## src/rtl/led_display_package.sv

```systemverilog
// Shared types and constants for the LED panel scan path.
package led_display_package;

  localparam int GL_NUM_COLS  = 64;
  localparam int GL_NUM_ROWS  = 32;
  localparam int GL_ROW_PAIRS = GL_NUM_ROWS / 2;

  // One half-panel worth of colour planes; red sits in the low bits.
  typedef struct packed {
    logic [GL_NUM_COLS-1:0] blue;
    logic [GL_NUM_COLS-1:0] green;
    logic [GL_NUM_COLS-1:0] red;
  } rgb_plane_t;

  // One row-pair: the row in the top half and its partner in the bottom half.
  typedef struct packed {
    rgb_plane_t top;
    rgb_plane_t bot;
  } rgb_row_t;

  localparam int GL_RGB_ROW_W = $bits(rgb_row_t);

  typedef enum logic [2:0] {
    ST_IDLE,
    ST_FETCH,
    ST_SHIFT,
    ST_WAIT_ON,
    ST_BLANK_PRE,
    ST_LATCH,
    ST_BLANK_POST
  } scan_state_t;

endpackage

```

## src/rtl/led_row_shifter.sv

```systemverilog
// Serialises one row-pair onto the panel data pins: six colour planes,
// column MSB first, one bclk pulse per column (low phase then high phase).
module led_row_shifter #(
  parameter int NUM_COLS = 64
) (
  input  logic                  clk,
  input  logic                  n_reset,
  input  logic                  i_load,
  input  logic [3*NUM_COLS-1:0] i_top_planes,  // {blue, green, red}
  input  logic [3*NUM_COLS-1:0] i_bot_planes,  // {blue, green, red}
  output logic                  o_done,
  output logic                  o_bclk,
  output logic [2:0]            o_rgb_top,
  output logic [2:0]            o_rgb_bot
);

  localparam int COL_W = (NUM_COLS > 1) ? $clog2(NUM_COLS) : 1;
  localparam logic [COL_W-1:0] LAST_COL = COL_W'(NUM_COLS - 1);

  logic             r_active;
  logic             r_phase;    // 0: low half of the bclk period, 1: high half
  logic             r_bclk;
  logic [COL_W-1:0] r_col_cnt;
  logic             w_last_col;
  logic             w_advance;

  assign w_last_col = (r_col_cnt == LAST_COL);
  // Data moves to the next column only as bclk falls, so it is frozen while bclk is high.
  assign w_advance  = r_active & r_phase & ~w_last_col;
  assign o_done     = r_active & r_phase & w_last_col;
  assign o_bclk     = r_bclk;

  // Phase toggle, column counter and the bclk pin itself.
  always_ff @(posedge clk or negedge n_reset) begin
    if (!n_reset) begin
      r_active  <= 1'b0;
      r_phase   <= 1'b0;
      r_bclk    <= 1'b0;
      r_col_cnt <= '0;
    end else if (i_load) begin
      r_active  <= 1'b1;
      r_phase   <= 1'b0;
      r_bclk    <= 1'b0;
      r_col_cnt <= '0;
    end else if (r_active) begin
      if (!r_phase) begin
        r_phase <= 1'b1;
        r_bclk  <= 1'b1;
      end else begin
        r_phase <= 1'b0;
        r_bclk  <= 1'b0;
        if (w_last_col) begin
          r_active <= 1'b0;
        end else begin
          r_col_cnt <= r_col_cnt + COL_W'(1);
        end
      end
    end
  end

  genvar gi;
  generate
    for (gi = 0; gi < 3; gi++) begin : g_plane
      logic [NUM_COLS-1:0] w_top_load;
      logic [NUM_COLS-1:0] w_bot_load;
      logic [NUM_COLS-1:0] r_top_sr;
      logic [NUM_COLS-1:0] r_bot_sr;
      logic                r_top_bit;
      logic                r_bot_bit;

      assign w_top_load = i_top_planes[gi*NUM_COLS +: NUM_COLS];
      assign w_bot_load = i_bot_planes[gi*NUM_COLS +: NUM_COLS];

      // Present the MSB on load, then pop one column per bclk period.
      always_ff @(posedge clk or negedge n_reset) begin
        if (!n_reset) begin
          r_top_sr  <= '0;
          r_bot_sr  <= '0;
          r_top_bit <= 1'b0;
          r_bot_bit <= 1'b0;
        end else if (i_load) begin
          r_top_sr  <= w_top_load << 1;
          r_bot_sr  <= w_bot_load << 1;
          r_top_bit <= w_top_load[NUM_COLS-1];
          r_bot_bit <= w_bot_load[NUM_COLS-1];
        end else if (w_advance) begin
          r_top_sr  <= r_top_sr << 1;
          r_bot_sr  <= r_bot_sr << 1;
          r_top_bit <= r_top_sr[NUM_COLS-1];
          r_bot_bit <= r_bot_sr[NUM_COLS-1];
        end
      end

      assign o_rgb_top[gi] = r_top_bit;
      assign o_rgb_bot[gi] = r_bot_bit;
    end
  endgenerate

endmodule

```

## src/rtl/led_scan_ctrl.sv

```systemverilog
// HUB75 scan sequencer: fetch a row-pair, shift it while the previous row is
// lit, blank, latch, advance the address, repeat.
module led_scan_ctrl
  import led_display_package::*;
#(
  parameter int NUM_COLS     = GL_NUM_COLS,
  parameter int NUM_ROWS     = GL_NUM_ROWS,
  parameter int ADDR_W       = 4,
  parameter int ON_CYCLES    = 256,
  parameter int BLANK_CYCLES = 2
) (
  input  logic                    clk,
  input  logic                    n_reset,
  input  logic                    enable,
  output logic [ADDR_W-1:0]       row_req_addr,
  output logic                    row_ready,
  input  logic                    row_valid,
  input  logic [GL_RGB_ROW_W-1:0] row_data,
  output logic                    bclk,
  output logic [2:0]              rgb_top,
  output logic [2:0]              rgb_bot,
  output logic [ADDR_W-1:0]       addr,
  output logic                    oe,
  output logic                    le,
  output logic                    frame_start,
  output logic                    busy
);

  localparam int ON_W = $clog2(ON_CYCLES + 1);
  localparam int BL_W = (BLANK_CYCLES > 1) ? $clog2(BLANK_CYCLES) : 1;
  localparam logic [ON_W-1:0]   ON_MAX    = ON_W'(ON_CYCLES);
  localparam logic [BL_W-1:0]   BL_LAST   = BL_W'(BLANK_CYCLES - 1);
  localparam logic [ADDR_W-1:0] LAST_ADDR = ADDR_W'(NUM_ROWS / 2 - 1);

  scan_state_t       r_state, w_state_next;
  logic              r_oe, w_oe_next;
  logic              r_le, w_le_next;
  logic              r_frame_start, w_frame_start_next;
  logic [ADDR_W-1:0] r_addr, w_addr_next;
  logic [ADDR_W-1:0] r_next_addr, w_next_addr_next;
  logic [ON_W-1:0]   r_on_cnt, w_on_cnt_next;
  logic [BL_W-1:0]   r_blank_cnt, w_blank_cnt_next;
  logic              w_on_expired;
  logic              w_load;
  logic              w_shift_done;
  rgb_row_t          w_row;

  assign w_row        = row_data;
  assign w_on_expired = (r_on_cnt >= ON_MAX);

  // The handshake is suppressed once a stop is requested, so a draining FETCH never takes data.
  assign row_ready    = (r_state == ST_FETCH) && enable;
  assign row_req_addr = r_next_addr;
  assign busy         = (r_state != ST_IDLE);
  assign oe           = r_oe;
  assign le           = r_le;
  assign addr         = r_addr;
  assign frame_start  = r_frame_start;

  led_row_shifter #(
    .NUM_COLS(NUM_COLS)
  ) u_shifter (
    .clk         (clk),
    .n_reset     (n_reset),
    .i_load      (w_load),
    .i_top_planes(w_row.top),
    .i_bot_planes(w_row.bot),
    .o_done      (w_shift_done),
    .o_bclk      (bclk),
    .o_rgb_top   (rgb_top),
    .o_rgb_bot   (rgb_bot)
  );

  // Next-state and next-output decode; panel control pins are registered.
  always_comb begin
    w_state_next       = r_state;
    w_oe_next          = r_oe;
    w_le_next          = 1'b0;
    w_frame_start_next = 1'b0;
    w_addr_next        = r_addr;
    w_next_addr_next   = r_next_addr;
    w_blank_cnt_next   = r_blank_cnt;
    w_load             = 1'b0;
    // Lit time accumulates in every state while the panel is on.
    w_on_cnt_next      = (!r_oe && !w_on_expired) ? r_on_cnt + ON_W'(1) : r_on_cnt;

    unique case (r_state)
      ST_IDLE: begin
        w_oe_next = 1'b1;
        if (enable) w_state_next = ST_FETCH;
      end
      ST_FETCH: begin
        if (!enable) begin
          // Let the current row finish its full brightness slot before going dark.
          if (w_on_expired) begin
            w_oe_next    = 1'b1;
            w_state_next = ST_IDLE;
          end
        end else if (row_valid) begin
          w_load       = 1'b1;
          w_state_next = ST_SHIFT;
        end
      end
      ST_SHIFT: begin
        if (w_shift_done) w_state_next = ST_WAIT_ON;
      end
      ST_WAIT_ON: begin
        if (w_on_expired) begin
          w_oe_next        = 1'b1;
          w_blank_cnt_next = '0;
          w_state_next     = ST_BLANK_PRE;
        end
      end
      ST_BLANK_PRE: begin
        if (r_blank_cnt == BL_LAST) begin
          w_le_next          = 1'b1;
          w_addr_next        = r_next_addr;
          w_frame_start_next = (r_next_addr == '0);
          w_state_next       = ST_LATCH;
        end else begin
          w_blank_cnt_next = r_blank_cnt + BL_W'(1);
        end
      end
      ST_LATCH: begin
        w_next_addr_next = (r_next_addr == LAST_ADDR) ? '0 : r_next_addr + ADDR_W'(1);
        w_blank_cnt_next = '0;
        w_state_next     = ST_BLANK_POST;
      end
      ST_BLANK_POST: begin
        if (r_blank_cnt == BL_LAST) begin
          w_oe_next     = 1'b0;
          w_on_cnt_next = '0;
          w_state_next  = ST_FETCH;
        end else begin
          w_blank_cnt_next = r_blank_cnt + BL_W'(1);
        end
      end
      default: begin
        w_oe_next    = 1'b1;
        w_state_next = ST_IDLE;
      end
    endcase
  end

  // State, counters and registered panel controls.
  always_ff @(posedge clk or negedge n_reset) begin
    if (!n_reset) begin
      r_state       <= ST_IDLE;
      r_oe          <= 1'b1;
      r_le          <= 1'b0;
      r_frame_start <= 1'b0;
      r_addr        <= '0;
      r_next_addr   <= '0;
      r_on_cnt      <= ON_MAX;
      r_blank_cnt   <= '0;
    end else begin
      r_state       <= w_state_next;
      r_oe          <= w_oe_next;
      r_le          <= w_le_next;
      r_frame_start <= w_frame_start_next;
      r_addr        <= w_addr_next;
      r_next_addr   <= w_next_addr_next;
      r_on_cnt      <= w_on_cnt_next;
      r_blank_cnt   <= w_blank_cnt_next;
    end
  end

endmodule
```

## config.mk

```make
export PLATFORM = ihp-sg13g2
export DESIGN_NAME = led_scan_ctrl
export DESIGN_NICKNAME = d
export VERILOG_FILES = /design/src/rtl/led_display_package.sv /design/src/rtl/led_row_shifter.sv /design/src/rtl/led_scan_ctrl.sv
export SDC_FILE = /design/constraint.sdc
export NUM_CORES = 1
export LEC_CHECK = 0
export ABC_AREA = 1
export BUFFER_PORTS_ARGS = -buffer_cell sg13g2_buf_2
export CORE_MARGIN = 22
export CORE_UTILIZATION = 25
export DETAILED_ROUTE_END_ITERATION = 8
export PLACE_DENSITY = 0.45
export SLEW_MARGIN = 15
export SYNTH_ARGS = -nofsm -noshare
export SYNTH_HDL_FRONTEND = slang
export SYNTH_SLANG_ARGS = --single-unit
```

## constraint.sdc

```tcl
create_clock -name clk -period 1.85 [get_ports clk]
set_clock_uncertainty 0.15 [all_clocks]
set_input_delay 0.185 -clock clk [delete_from_list [all_inputs] [get_ports clk]]
set_output_delay 0.185 -clock clk [all_outputs]
set_load 0.02 [all_outputs]
```

==> impl_metrics.toml, run 1 <==
[route]
ant_nets = 0
drt_iter0_drc = 761
drtPass1Iterations = 5
wl_um = 97800
vias_per_cell = 5.69
drc = 0
wl_per_cell_um = 29.4
vias = 18900

[cts]
cts.htree.levels = 3
tritoncts = "built"
cts_buffer_depth = 3
clk_pin_slew_ns = 0.03
clkSinkCount = 416
cts_buffers = 61
clock_latency_ns = 0.30
clock-root-buffer = "buf_16"

[place]
numPortBuffers = 407
dpl_cell_area_mm2 = 0.0411
place.gp.congestion = 0.566
dp_hpwl_um = 75100

[sta]
timing.hold.ws_ns = 0.0914
relSlewSlack_pct = 88.3
tightest_slew_ns = 0.293
fin_setup_tns_ns = 0
fin_crit_sh_pct = 92.6
rsz0062_at_grt = "no"
fin_crit_ns = 1.71
finalHoldViolations = 0
clock.fmax_ghz = 0.584
finalSetupViolCount = 0
drv_fanout = 0
drv_slew = 0

[setup_path]
critPathMaxFanout = 8
crit_required_ns = 1.86
rr_worst_depth = 10
rr_startpoint = "r_state[0]"
path_class = "flop to flop"
cp_data_arrival_time_ns = 1.73
endpoint_kind = "flop"
start_kind = "flop"
r2r-end = "u_shifter.g_plane[0].r_bot_sr[30]"
rrSetupSlack_ns = 0.14

[yosys]
postSynthAreaPerCell_um2 = 16.1
synth_cells = 2268
ys_ff_latch = 416
synth_top_flop_cell = "dfrbpq_1"
ys_types = 26
yosys.area.top_type = "dfrbpq_1"
syn-num-nets = 2656
yosysMostFrequentCell = "dfrbpq_1"
ys_warn_count = 1
ys_seq_area_share_pct = 55.8
synth_top_area_share_pct = 55.8
synth_commonest_cells = "dfrbpq_1 (416), o21ai_1 (355), inv_1 (323)"
syn-cell-area_mm2 = 0.0366
ys_top_cells_by_area = "dfrbpq_1 (56%), o21ai_1 (8.8%), a22oi_1 (8.8%), nand2_1 (5.7%), inv_1 (4.8%)"

[global_route]
grt_max_degree = 9
grt_pass1_vias = 20800
antenna_found_initial = 1
grt_use_total_pct = 6.85
gr-total-overflow = 0
grt_first_pass_wirelength_um = 148000

[floorplanning]
ios = 408
die_y_um = 426
taps = 0
die_area_mm2 = 0.182
fp-row-count = 100
die_width_um = 426
coreArea_mm2 = 0.144
initial_utilization_pct = 25.3

[outcome]
status = "finished clean"

[final_layout]
drive_above_1_share_pct = 18.1
fin_nets = 3714
fillerInstances = 9216
fin_area_mm2 = 0.0504
syn_to_final_growth_pct = 37.7
n_antenna_cell = 0
post-route-util_pct = 34.9

[pwr]
cellPowerDensity_mw_per_mm2 = 753
p_leak_nw = 6270
ir_drop_mv = 9.77
total_power_w = 0.0379

[flow_run]
maxCapViolations = 0

[hold_path]
holdCritPathClass = "primary input to flop"
hold_path_depth = 4
hold_start = "row_data[257]"
min_to = "u_shifter.g_plane[1].r_top_sr[2]"
## logic make-up after synthesis
logic type | synth area share, %
flops | 55.8
simple gates | 11.7
xor+xnor | 0.159
buf+inv | 11.8
compound gates | 20.6
## cell usage in the layout, fill, tap and decap left out, drive strengths merged
master	instances
buf	862
dfrbpq	416
dlygate4sd3	383
o21ai	355
inv	329
nand2	310
a22oi	296
nor2	209
a21oi	119
nor3	20
nand3	10
nor2b	8
xnor2	4
nor4	2
nand3b	2
nand2b	1
a21o	1
and2	1
## report_power, final
part / internal, W / switching, W
clock network: 0.00510 / 0.00279
logic: 0.00450 / 0.00643
registers: 0.0179 / 0.00115
total: 0.0275 / 0.0104
## cell type report
cell class	instances	area (µm²)	area share, %
inverter	329	1810	3.59
sequential	416	20400	40.5
clock buffer	65	2950	5.85
timing repair buffer	1180	13300	26.5
multi-input combinational	1338	11900	23.6
## metal layers
metal / vias to the layer above / routed length (µm) / GRT usage (%)
Metal2: 8698 / 50900 / 16.1
Metal4: 2 / 1020 / 0.0298
Metal5: - / 21 / 0
Metal3: 200 / 45800 / 11.7
Metal1: 10000 / - / -
## flip-flops by register name (all words and copies together), names as in the netlist
| name | flops |
|---|---|
| u_shifter.g_plane.r_top_bit | 3 |
| u_shifter.r_phase | 1 |
| u_shifter.g_plane.r_bot_bit | 3 |
| r_state | 3 |
| le | 1 |
| frame_start | 1 |
| u_shifter.r_active | 1 |
| u_shifter.r_col_cnt | 6 |
| r_on_cnt | 9 |
| row_req_addr | 4 |
| oe | 1 |
| u_shifter.g_plane.r_bot_sr | 189 |
| addr | 4 |
| u_shifter.g_plane.r_top_sr | 189 |
| r_blank_cnt | 1 |
## repair_timing
item	4_1_cts	5_1_grt
setup buffers	0	1
gates resized for setup	3	27
pin swaps	0	2
hold buffers	383	0
endpoints found under the setup margin	23	123
endpoints found under the hold margin	383	0
## how the worst max path moves through the flow
stage	start	endpoint	slack, ns	cells after the start
4_1_cts	r_state[0]	u_shifter.g_plane[2].r_top_sr[54]	0.004	12
6_report	r_state[0]	u_shifter.g_plane[0].r_bot_sr[30]	0.14	10
3_5_place_dp	r_state[0]	u_shifter.g_plane[2].r_top_sr[14]	-0.11	12
5_1_grt	r_state[0]	u_shifter.g_plane[1].r_bot_sr[36]	0.0004	11
3_3_place_gp	r_state[0]	u_shifter.g_plane[1].r_bot_sr[37]	0.12	11
2_1_floorplan	r_state[0]	u_shifter.g_plane[1].r_bot_sr[53]	0.48	14
## through the flow
step | std cells | setup slack [ns]
2_1_floorplan | 2268 | 0.478
3_3_place_gp | 2878 | 0.122
3_5_place_dp | 2879 | -0.107
4_1_cts | 3327 | 0.00404
5_1_grt | 3328 | 0.000448
6_report | 3328 | 0.136
## worst max-delay path, cell delays in order, from the launching register on
cell and delay (ns):
dfrbpq_2 0.22, inv_4 0.04, nor3_2 0.13, nand2_2 0.09
nor2_2 0.12, buf_8 0.12, buf_1 0.16, buf_1 0.18
buf_1 0.20, nor2_1 0.07, o21ai_1 0.11
Note: power is estimated with default switching activity, not from simulation.
==> run 2, diff against run 1 <==
- ABC_AREA: 1 -> not set
- CORE_UTILIZATION: 25 -> 35
- PLACE_DENSITY: 0.45 -> 0.57
==> run 2 against run 1 <==
Effect of this change:
- first-iteration DRC count grew 34%
- via count grew 3.2%
- hold slack gained 0.051 ns
- global-route usage grew 1.4 points
- register-to-register slack gained 0.04 ns
- highest routed layer unchanged
==> impl_metrics.toml, run 2 <==
[floorplanning]
die_area_mm2 = 0.149
ios = 408
die_y_um = 386
fp-row-count = 90
die_width_um = 386
initial_utilization_pct = 35.2
taps = 0
coreArea_mm2 = 0.116

[route]
drc = 0
drtPass1Iterations = 5
drt_iter0_drc = 1016
ant_nets = 0
vias = 19500
metal4_wirelength_um = 2230
wl_metal2_um = 51600
vias_per_cell = 5.87
wl_per_cell_um = 29.2
wl_um = 97200
wl_metal3_um = 43300

[sta]
fin_crit_sh_pct = 92.7
rsz0062_at_grt = "no"
setup_ws_ns = 0.135
finalSetupViolCount = 0
drv_fanout = 0
fin_setup_tns_ns = 0
fin_crit_ns = 1.71
tightest_slew_ns = 0.267
drv_slew = 0
finalHoldViolations = 0
relSlewSlack_pct = 89.3
clock.fmax_ghz = 0.583

[global_route]
gr-total-overflow = 0
grt_max_degree = 9
antenna_found_initial = 1
grt_first_pass_wirelength_um = 146000
grt_pass1_vias = 20700
grt_use_total_pct = 8.27

[yosys]
ys_seq_area_share_pct = 49.7
synth_cells = 2269
synth_comb_area_leader = "compound AO/OA/AOI/OAI gates"
ys_types = 32
synth_top_area_share_pct = 49.7
yosysMostFrequentCell = "dfrbpq_1"
postSynthAreaPerCell_um2 = 18.1
synthMuxAreaShare_pct = 0.221
syn-cell-area_mm2 = 0.0410
synth_simple_gate_area_share_pct = 8.49
syn-num-nets = 2657
ys_ff_latch = 416
synthXorXnorAreaFrac_pct = 0.531
synth_compound_area_share_pct = 22.2
yosys.area.top_type = "dfrbpq_1"
synth_commonest_cells = "dfrbpq_1 (416), nand2_1 (400), inv_1 (385)"
ys_top_cells_by_area = "dfrbpq_1 (50%), a22oi_1 (10%), buf_16 (8.6%), a21oi_2 (8.4%), nand2_1 (7.1%)"
ys_warn_count = 1
synth_top_flop_cell = "dfrbpq_1"

[final_layout]
drive_above_1_share_pct = 24.8
fillerInstances = 6681
final_cells = 3323
multi_input_area_mm2 = 0.0129
final_common_cell = "buf_2"
n_antenna_cell = 0
seqCellArea_mm2 = 0.0204
mostFrequentLayoutCells = "buf_2 (472), dfrbpq_1 (416), nand2_1 (400)"
syn_to_final_growth_pct = 26.9
reg_top3 = "u_shifter.g_plane.r_bot_sr (189), u_shifter.g_plane.r_top_sr (189), r_on_cnt (9)"
fin_nets = 3709
post-route-util_pct = 44.7

[setup_path]
start_kind = "primary input"
path_class = "primary input to flop"
endpoint_kind = "flop"
crit_required_ns = 1.86
critPathMaxFanout = 8
cp_data_arrival_time_ns = 1.73

[cts]
cts.htree.levels = 3
hold_buffers = 387
post-cts-setup-buffers = 0
post_cts_resized = 0
clock_latency_ns = 0.30
clock-root-buffer = "buf_16"
clk_pin_slew_ns = 0.02
clkSinkCount = 416
tritoncts = "built"
cts_buffers = 61
cts_buffer_depth = 3

[pwr]
total_power_w = 0.0382
ir_drop_mv = 16.4
cellPowerDensity_mw_per_mm2 = 735
p_leak_nw = 4480

[place]
numPortBuffers = 407
place.gp.congestion = 0.573
dp.cells = 2871
dp_hpwl_um = 71000
place_ws_ns = 0.201

[hold_path]
holdCritPathClass = "flop to flop"

[flow_run]
maxCapViolations = 0

[outcome]
status = "finished clean"
==> run 2: changes by cell type after synthesis, moves of 22 or more <==
cell     previous run  this run
a21oi_1           119       150
nand2_1           287       400
nor2_1            208        20
o21ai_1           355        12
buf_16             11        78
buf_2             110         9
a21oi_2             0       237
nand2_2            23         1
inv_1             323       385
a22oi_1           296       379
buf_8              21        44
buf_4              25        58
==> run 2: path summary, 6_finish.rpt <==
path                                                    from                           endpoint  slack, ns  cells after the start
setup / recovery                                      enable  u_shifter.g_plane[0].r_bot_sr[29]       0.14                      9
hold / removal             u_shifter.g_plane[1].r_bot_sr[35]  u_shifter.g_plane[1].r_bot_sr[35]       0.14                      2
setup reg to reg                      u_shifter.r_col_cnt[0]  u_shifter.g_plane[1].r_bot_sr[31]       0.18                      7
hold reg to reg            u_shifter.g_plane[1].r_bot_sr[35]  u_shifter.g_plane[1].r_bot_sr[35]       0.14                      2
max in group asynchronous                            n_reset  u_shifter.g_plane[1].r_bot_sr[18]       0.49                      5
min in group asynchronous                            n_reset  u_shifter.g_plane[2].r_bot_sr[21]       0.40                      2
==> run 2: layout make-up <==
class                      instances  area share, %
sequential                       416           39.2
clock buffer                      65           5.67
inverter                         385           4.03
timing repair buffer            1192           26.3
multi-input combinational       1265           24.8
==> run 2: per-stage QoR <==
stage,hold slack [ns],area (µm²)
final,0.142,52000
after global routing,0.150,52000
after CTS,0.142,52000
after detailed placement,0.137,42700
after global placement,0.130,42700
after floorplan,0.117,41000
==> run 2: critical path, cell delays in order <==
cell and delay [ns]:
dlygate4sd3_1 0.35, buf_2 0.10, nor2b_1 0.12, and3_2 0.30, buf_8 0.14, buf_1 0.15
buf_1 0.22, a21oi_2 0.06, a22oi_1 0.08
==> run 2: logic make-up (layout without fill, tap and decap cells) <==
group	after synthesis	count (layout)
AO/OA/AOI/OAI	784	784
flip-flops	416	416
AND/OR/NAND/NOR	461	461
multiplexers	5	5
buffers and inverters	588	1642
XOR/XNOR	15	15
==> run 2: per-layer routing <==
metal / GRT usage [%] / vias up / part of all wire (%)
Metal1: - / 10000 / -
Metal2: 20.3 / 9092 / 53
Metal3: 13.3 / 381 / 45
Metal4: 0.0990 / 4 / 2.3
Metal5: 0 / - / 0.027
==> run 2: power breakdown <==
part           total, W  internal [W]  switching [W]
sequential       0.0198        0.0182        0.00163
combinational    0.0106       0.00470        0.00586
clock           0.00784       0.00510        0.00273
total            0.0382        0.0280         0.0102
==> run 3, diff against run 2 <==
- SETUP_SLACK_MARGIN: not set -> 0.5
- SKIP_LAST_GASP: not set -> 1
==> run 3 against run 2 <==
Effect of this change:
- routed wire length increased by 2.9%
- utilization is 4.4 points higher
- clock power barely moved
- largest power group unchanged
- critical path type is now flop to flop
- final area is 9.9% higher
- first-iteration DRC count decreased by 4.6%
- via count up 1.4%
- die area unchanged
==> impl_metrics.toml, run 3 (synthesis gave the netlist of run 2 again) <==
[sta]
finalHoldViolations = 0
clock.fmax_ghz = 0.727
drv_fanout = 0
fin_crit_sh_pct = 74.4
relSlewSlack_pct = 90.3
finalSetupViolCount = 0
tightest_slew_ns = 0.244
drv_slew = 0
rsz0062_at_grt = "yes"
fin_setup_tns_ns = 0
fin_crit_ns = 1.38

[route]
wl_um = 100000
wl_per_cell_um = 29.7
wl_metal2_um = 53800
drtPass1Iterations = 4
vias = 19800
metal4_wirelength_um = 2290
vias_per_cell = 5.88
drc = 0
wl_metal3_um = 43900
ant_nets = 0
drt_iter0_drc = 969

[final_layout]
reg_top3 = "u_shifter.g_plane.r_bot_sr (189), u_shifter.g_plane.r_top_sr (189), r_on_cnt (9)"
mostFrequentLayoutCells = "buf_2 (488), dfrbpq_1 (409), dlygate4sd3_1 (387)"
n_antenna_cell = 0
fillerInstances = 6244
drive_above_1_share_pct = 38.2
fin_nets = 3752
syn_to_final_growth_pct = 39.4
final_common_cell = "buf_2"

[hold_path]
hold_start = "enable"
hold_path_depth = 4
min_to = "oe"
holdCritPathClass = "primary input to flop"

[setup_path]
critPathMaxFanout = 8
start_kind = "flop"
rr_worst_depth = 7
path_class = "flop to flop"
slowest_delay_ns = 0.22
cp_slowest_cell = "a21o_2"
r2r-end = "u_shifter.g_plane[1].r_bot_sr[46]"
crit_chain = "and4_2 > a21o_2 > buf_16 > buf_16 > buf_16 > nand2_2 > a22oi_1"
rr_startpoint = "u_shifter.r_col_cnt[2]"
crit_required_ns = 1.85
cp_data_arrival_time_ns = 1.38
cp_common_cell = "buf_16"
endpoint_kind = "flop"
rrSetupSlack_ns = 0.47

[floorplanning]
coreArea_mm2 = 0.116
ios = 408
fp-row-count = 90
initial_utilization_pct = 35.2
die_width_um = 386
die_y_um = 386
die_area_mm2 = 0.149
taps = 0

[place]
dp_hpwl_um = 71000
numPortBuffers = 407
place.gp.congestion = 0.573

[global_route]
gr-total-overflow = 0
grt_pass1_vias = 20800
grt_use_total_pct = 8.30
grt_first_pass_wirelength_um = 147000
grt_max_degree = 9
antenna_found_initial = 1

[cts]
cts.htree.levels = 3
clkSinkCount = 416
clock-root-buffer = "buf_16"
cts_buffers = 61
cts_buffer_depth = 3
tritoncts = "built"
clock_latency_ns = 0.30
clk_pin_slew_ns = 0.03

[pwr]
switchingPower_w = 0.0117
combPwrFrac_pct = 36.5
ir_drop_mv = 16.9
clkPwrFrac_pct = 17.9
swShare_pct = 26.5
p_seq_share_pct = 45.7
p_leak_nw = 4320
cellPowerDensity_mw_per_mm2 = 769
total_power_w = 0.0440
p_int_w = 0.0323

[flow_run]
maxCapViolations = 0

[outcome]
status = "finished clean"
==> run 3: cell count changes in the layout (fill, tap and decap cells not counted), sizes merged <==
cell and change:
buf +43
==> run 3: stage by stage <==
stage / cell area [µm²] / utilization, % / hold slack, ns / setup slack, ns / std cells
CTS: 53900 / 46.3 / 0.00716 / 0.464 / 3343
detailed placement: 42700 / 36.7 / 0.137 / 0.201 / 2871
floorplan: 41000 / - / 0.117 / 0.577 / 2269
finish: 57100 / 49.2 / 0.0664 / 0.474 / 3366
global route: 57100 / 49.2 / 0.0306 / 0.409 / 3366
global placement: 42700 / 36.7 / 0.130 / 0.245 / 2871
==> run 3: metal layers <==
metal   global-route usage [%]  up-vias  share of wire [%]
Metal5                       0        -              0.021
Metal4                   0.147        2                2.3
Metal3                    13.4      344                 44
Metal2                    20.4     9292                 54
Metal1                       -    10200                  -
==> run 3: final cells by class <==
cell class	instances	area [µm²]	share of cell area, %
Multi-Input combinational cell	1265	13900	24.3
Clock buffer	65	2950	5.16
Sequential cell	416	20400	35.7
Timing Repair Buffer	1235	17800	31.2
Inverter	385	2100	3.67
==> run 3: worst max-delay path by stage <==
stage                                start                                end  slack (ns)  depth (start not counted)
detailed placement  u_shifter.r_col_cnt[0]  u_shifter.g_plane[1].r_bot_sr[44]        0.20                          7
finish              u_shifter.r_col_cnt[2]  u_shifter.g_plane[1].r_bot_sr[46]        0.47                          7
global placement                    enable  u_shifter.g_plane[2].r_top_sr[40]        0.24                          8
CTS                 u_shifter.r_col_cnt[1]  u_shifter.g_plane[2].r_top_sr[12]        0.46                          7
floorplan                       r_state[0]  u_shifter.g_plane[2].r_top_sr[15]        0.58                         10
global route        u_shifter.r_col_cnt[2]  u_shifter.g_plane[2].r_top_sr[20]        0.41                          7
==> run 3: worst max-delay path: cells and delay by family, from the launching register on <==
kind,cells,cell delay (ns)
AND/OR/NAND/NOR,2,0.25
flip-flops,1,0.18
AO/OA/AOI/OAI,2,0.33
buffers and inverters,3,0.31
==> run 3: repair_timing <==
action,CTS,global route
setup buffers,20,23
pin swaps,59,267
setup endpoints to repair,390,393
gates resized for setup,303,455
hold buffers,387,0
hold endpoints to repair,391,0
==> run 3: power by group through the flow <==
stage	sequential [W]	clock, W	combinational (W)
after floorplan	0.0194	0	0.0105
after global placement	0.0198	0	0.00968
after detailed placement	0.0199	0	0.00996
after CTS	0.0198	0.00794	0.0127
after global routing	0.0204	0.00826	0.0172
final	0.0201	0.00785	0.0160
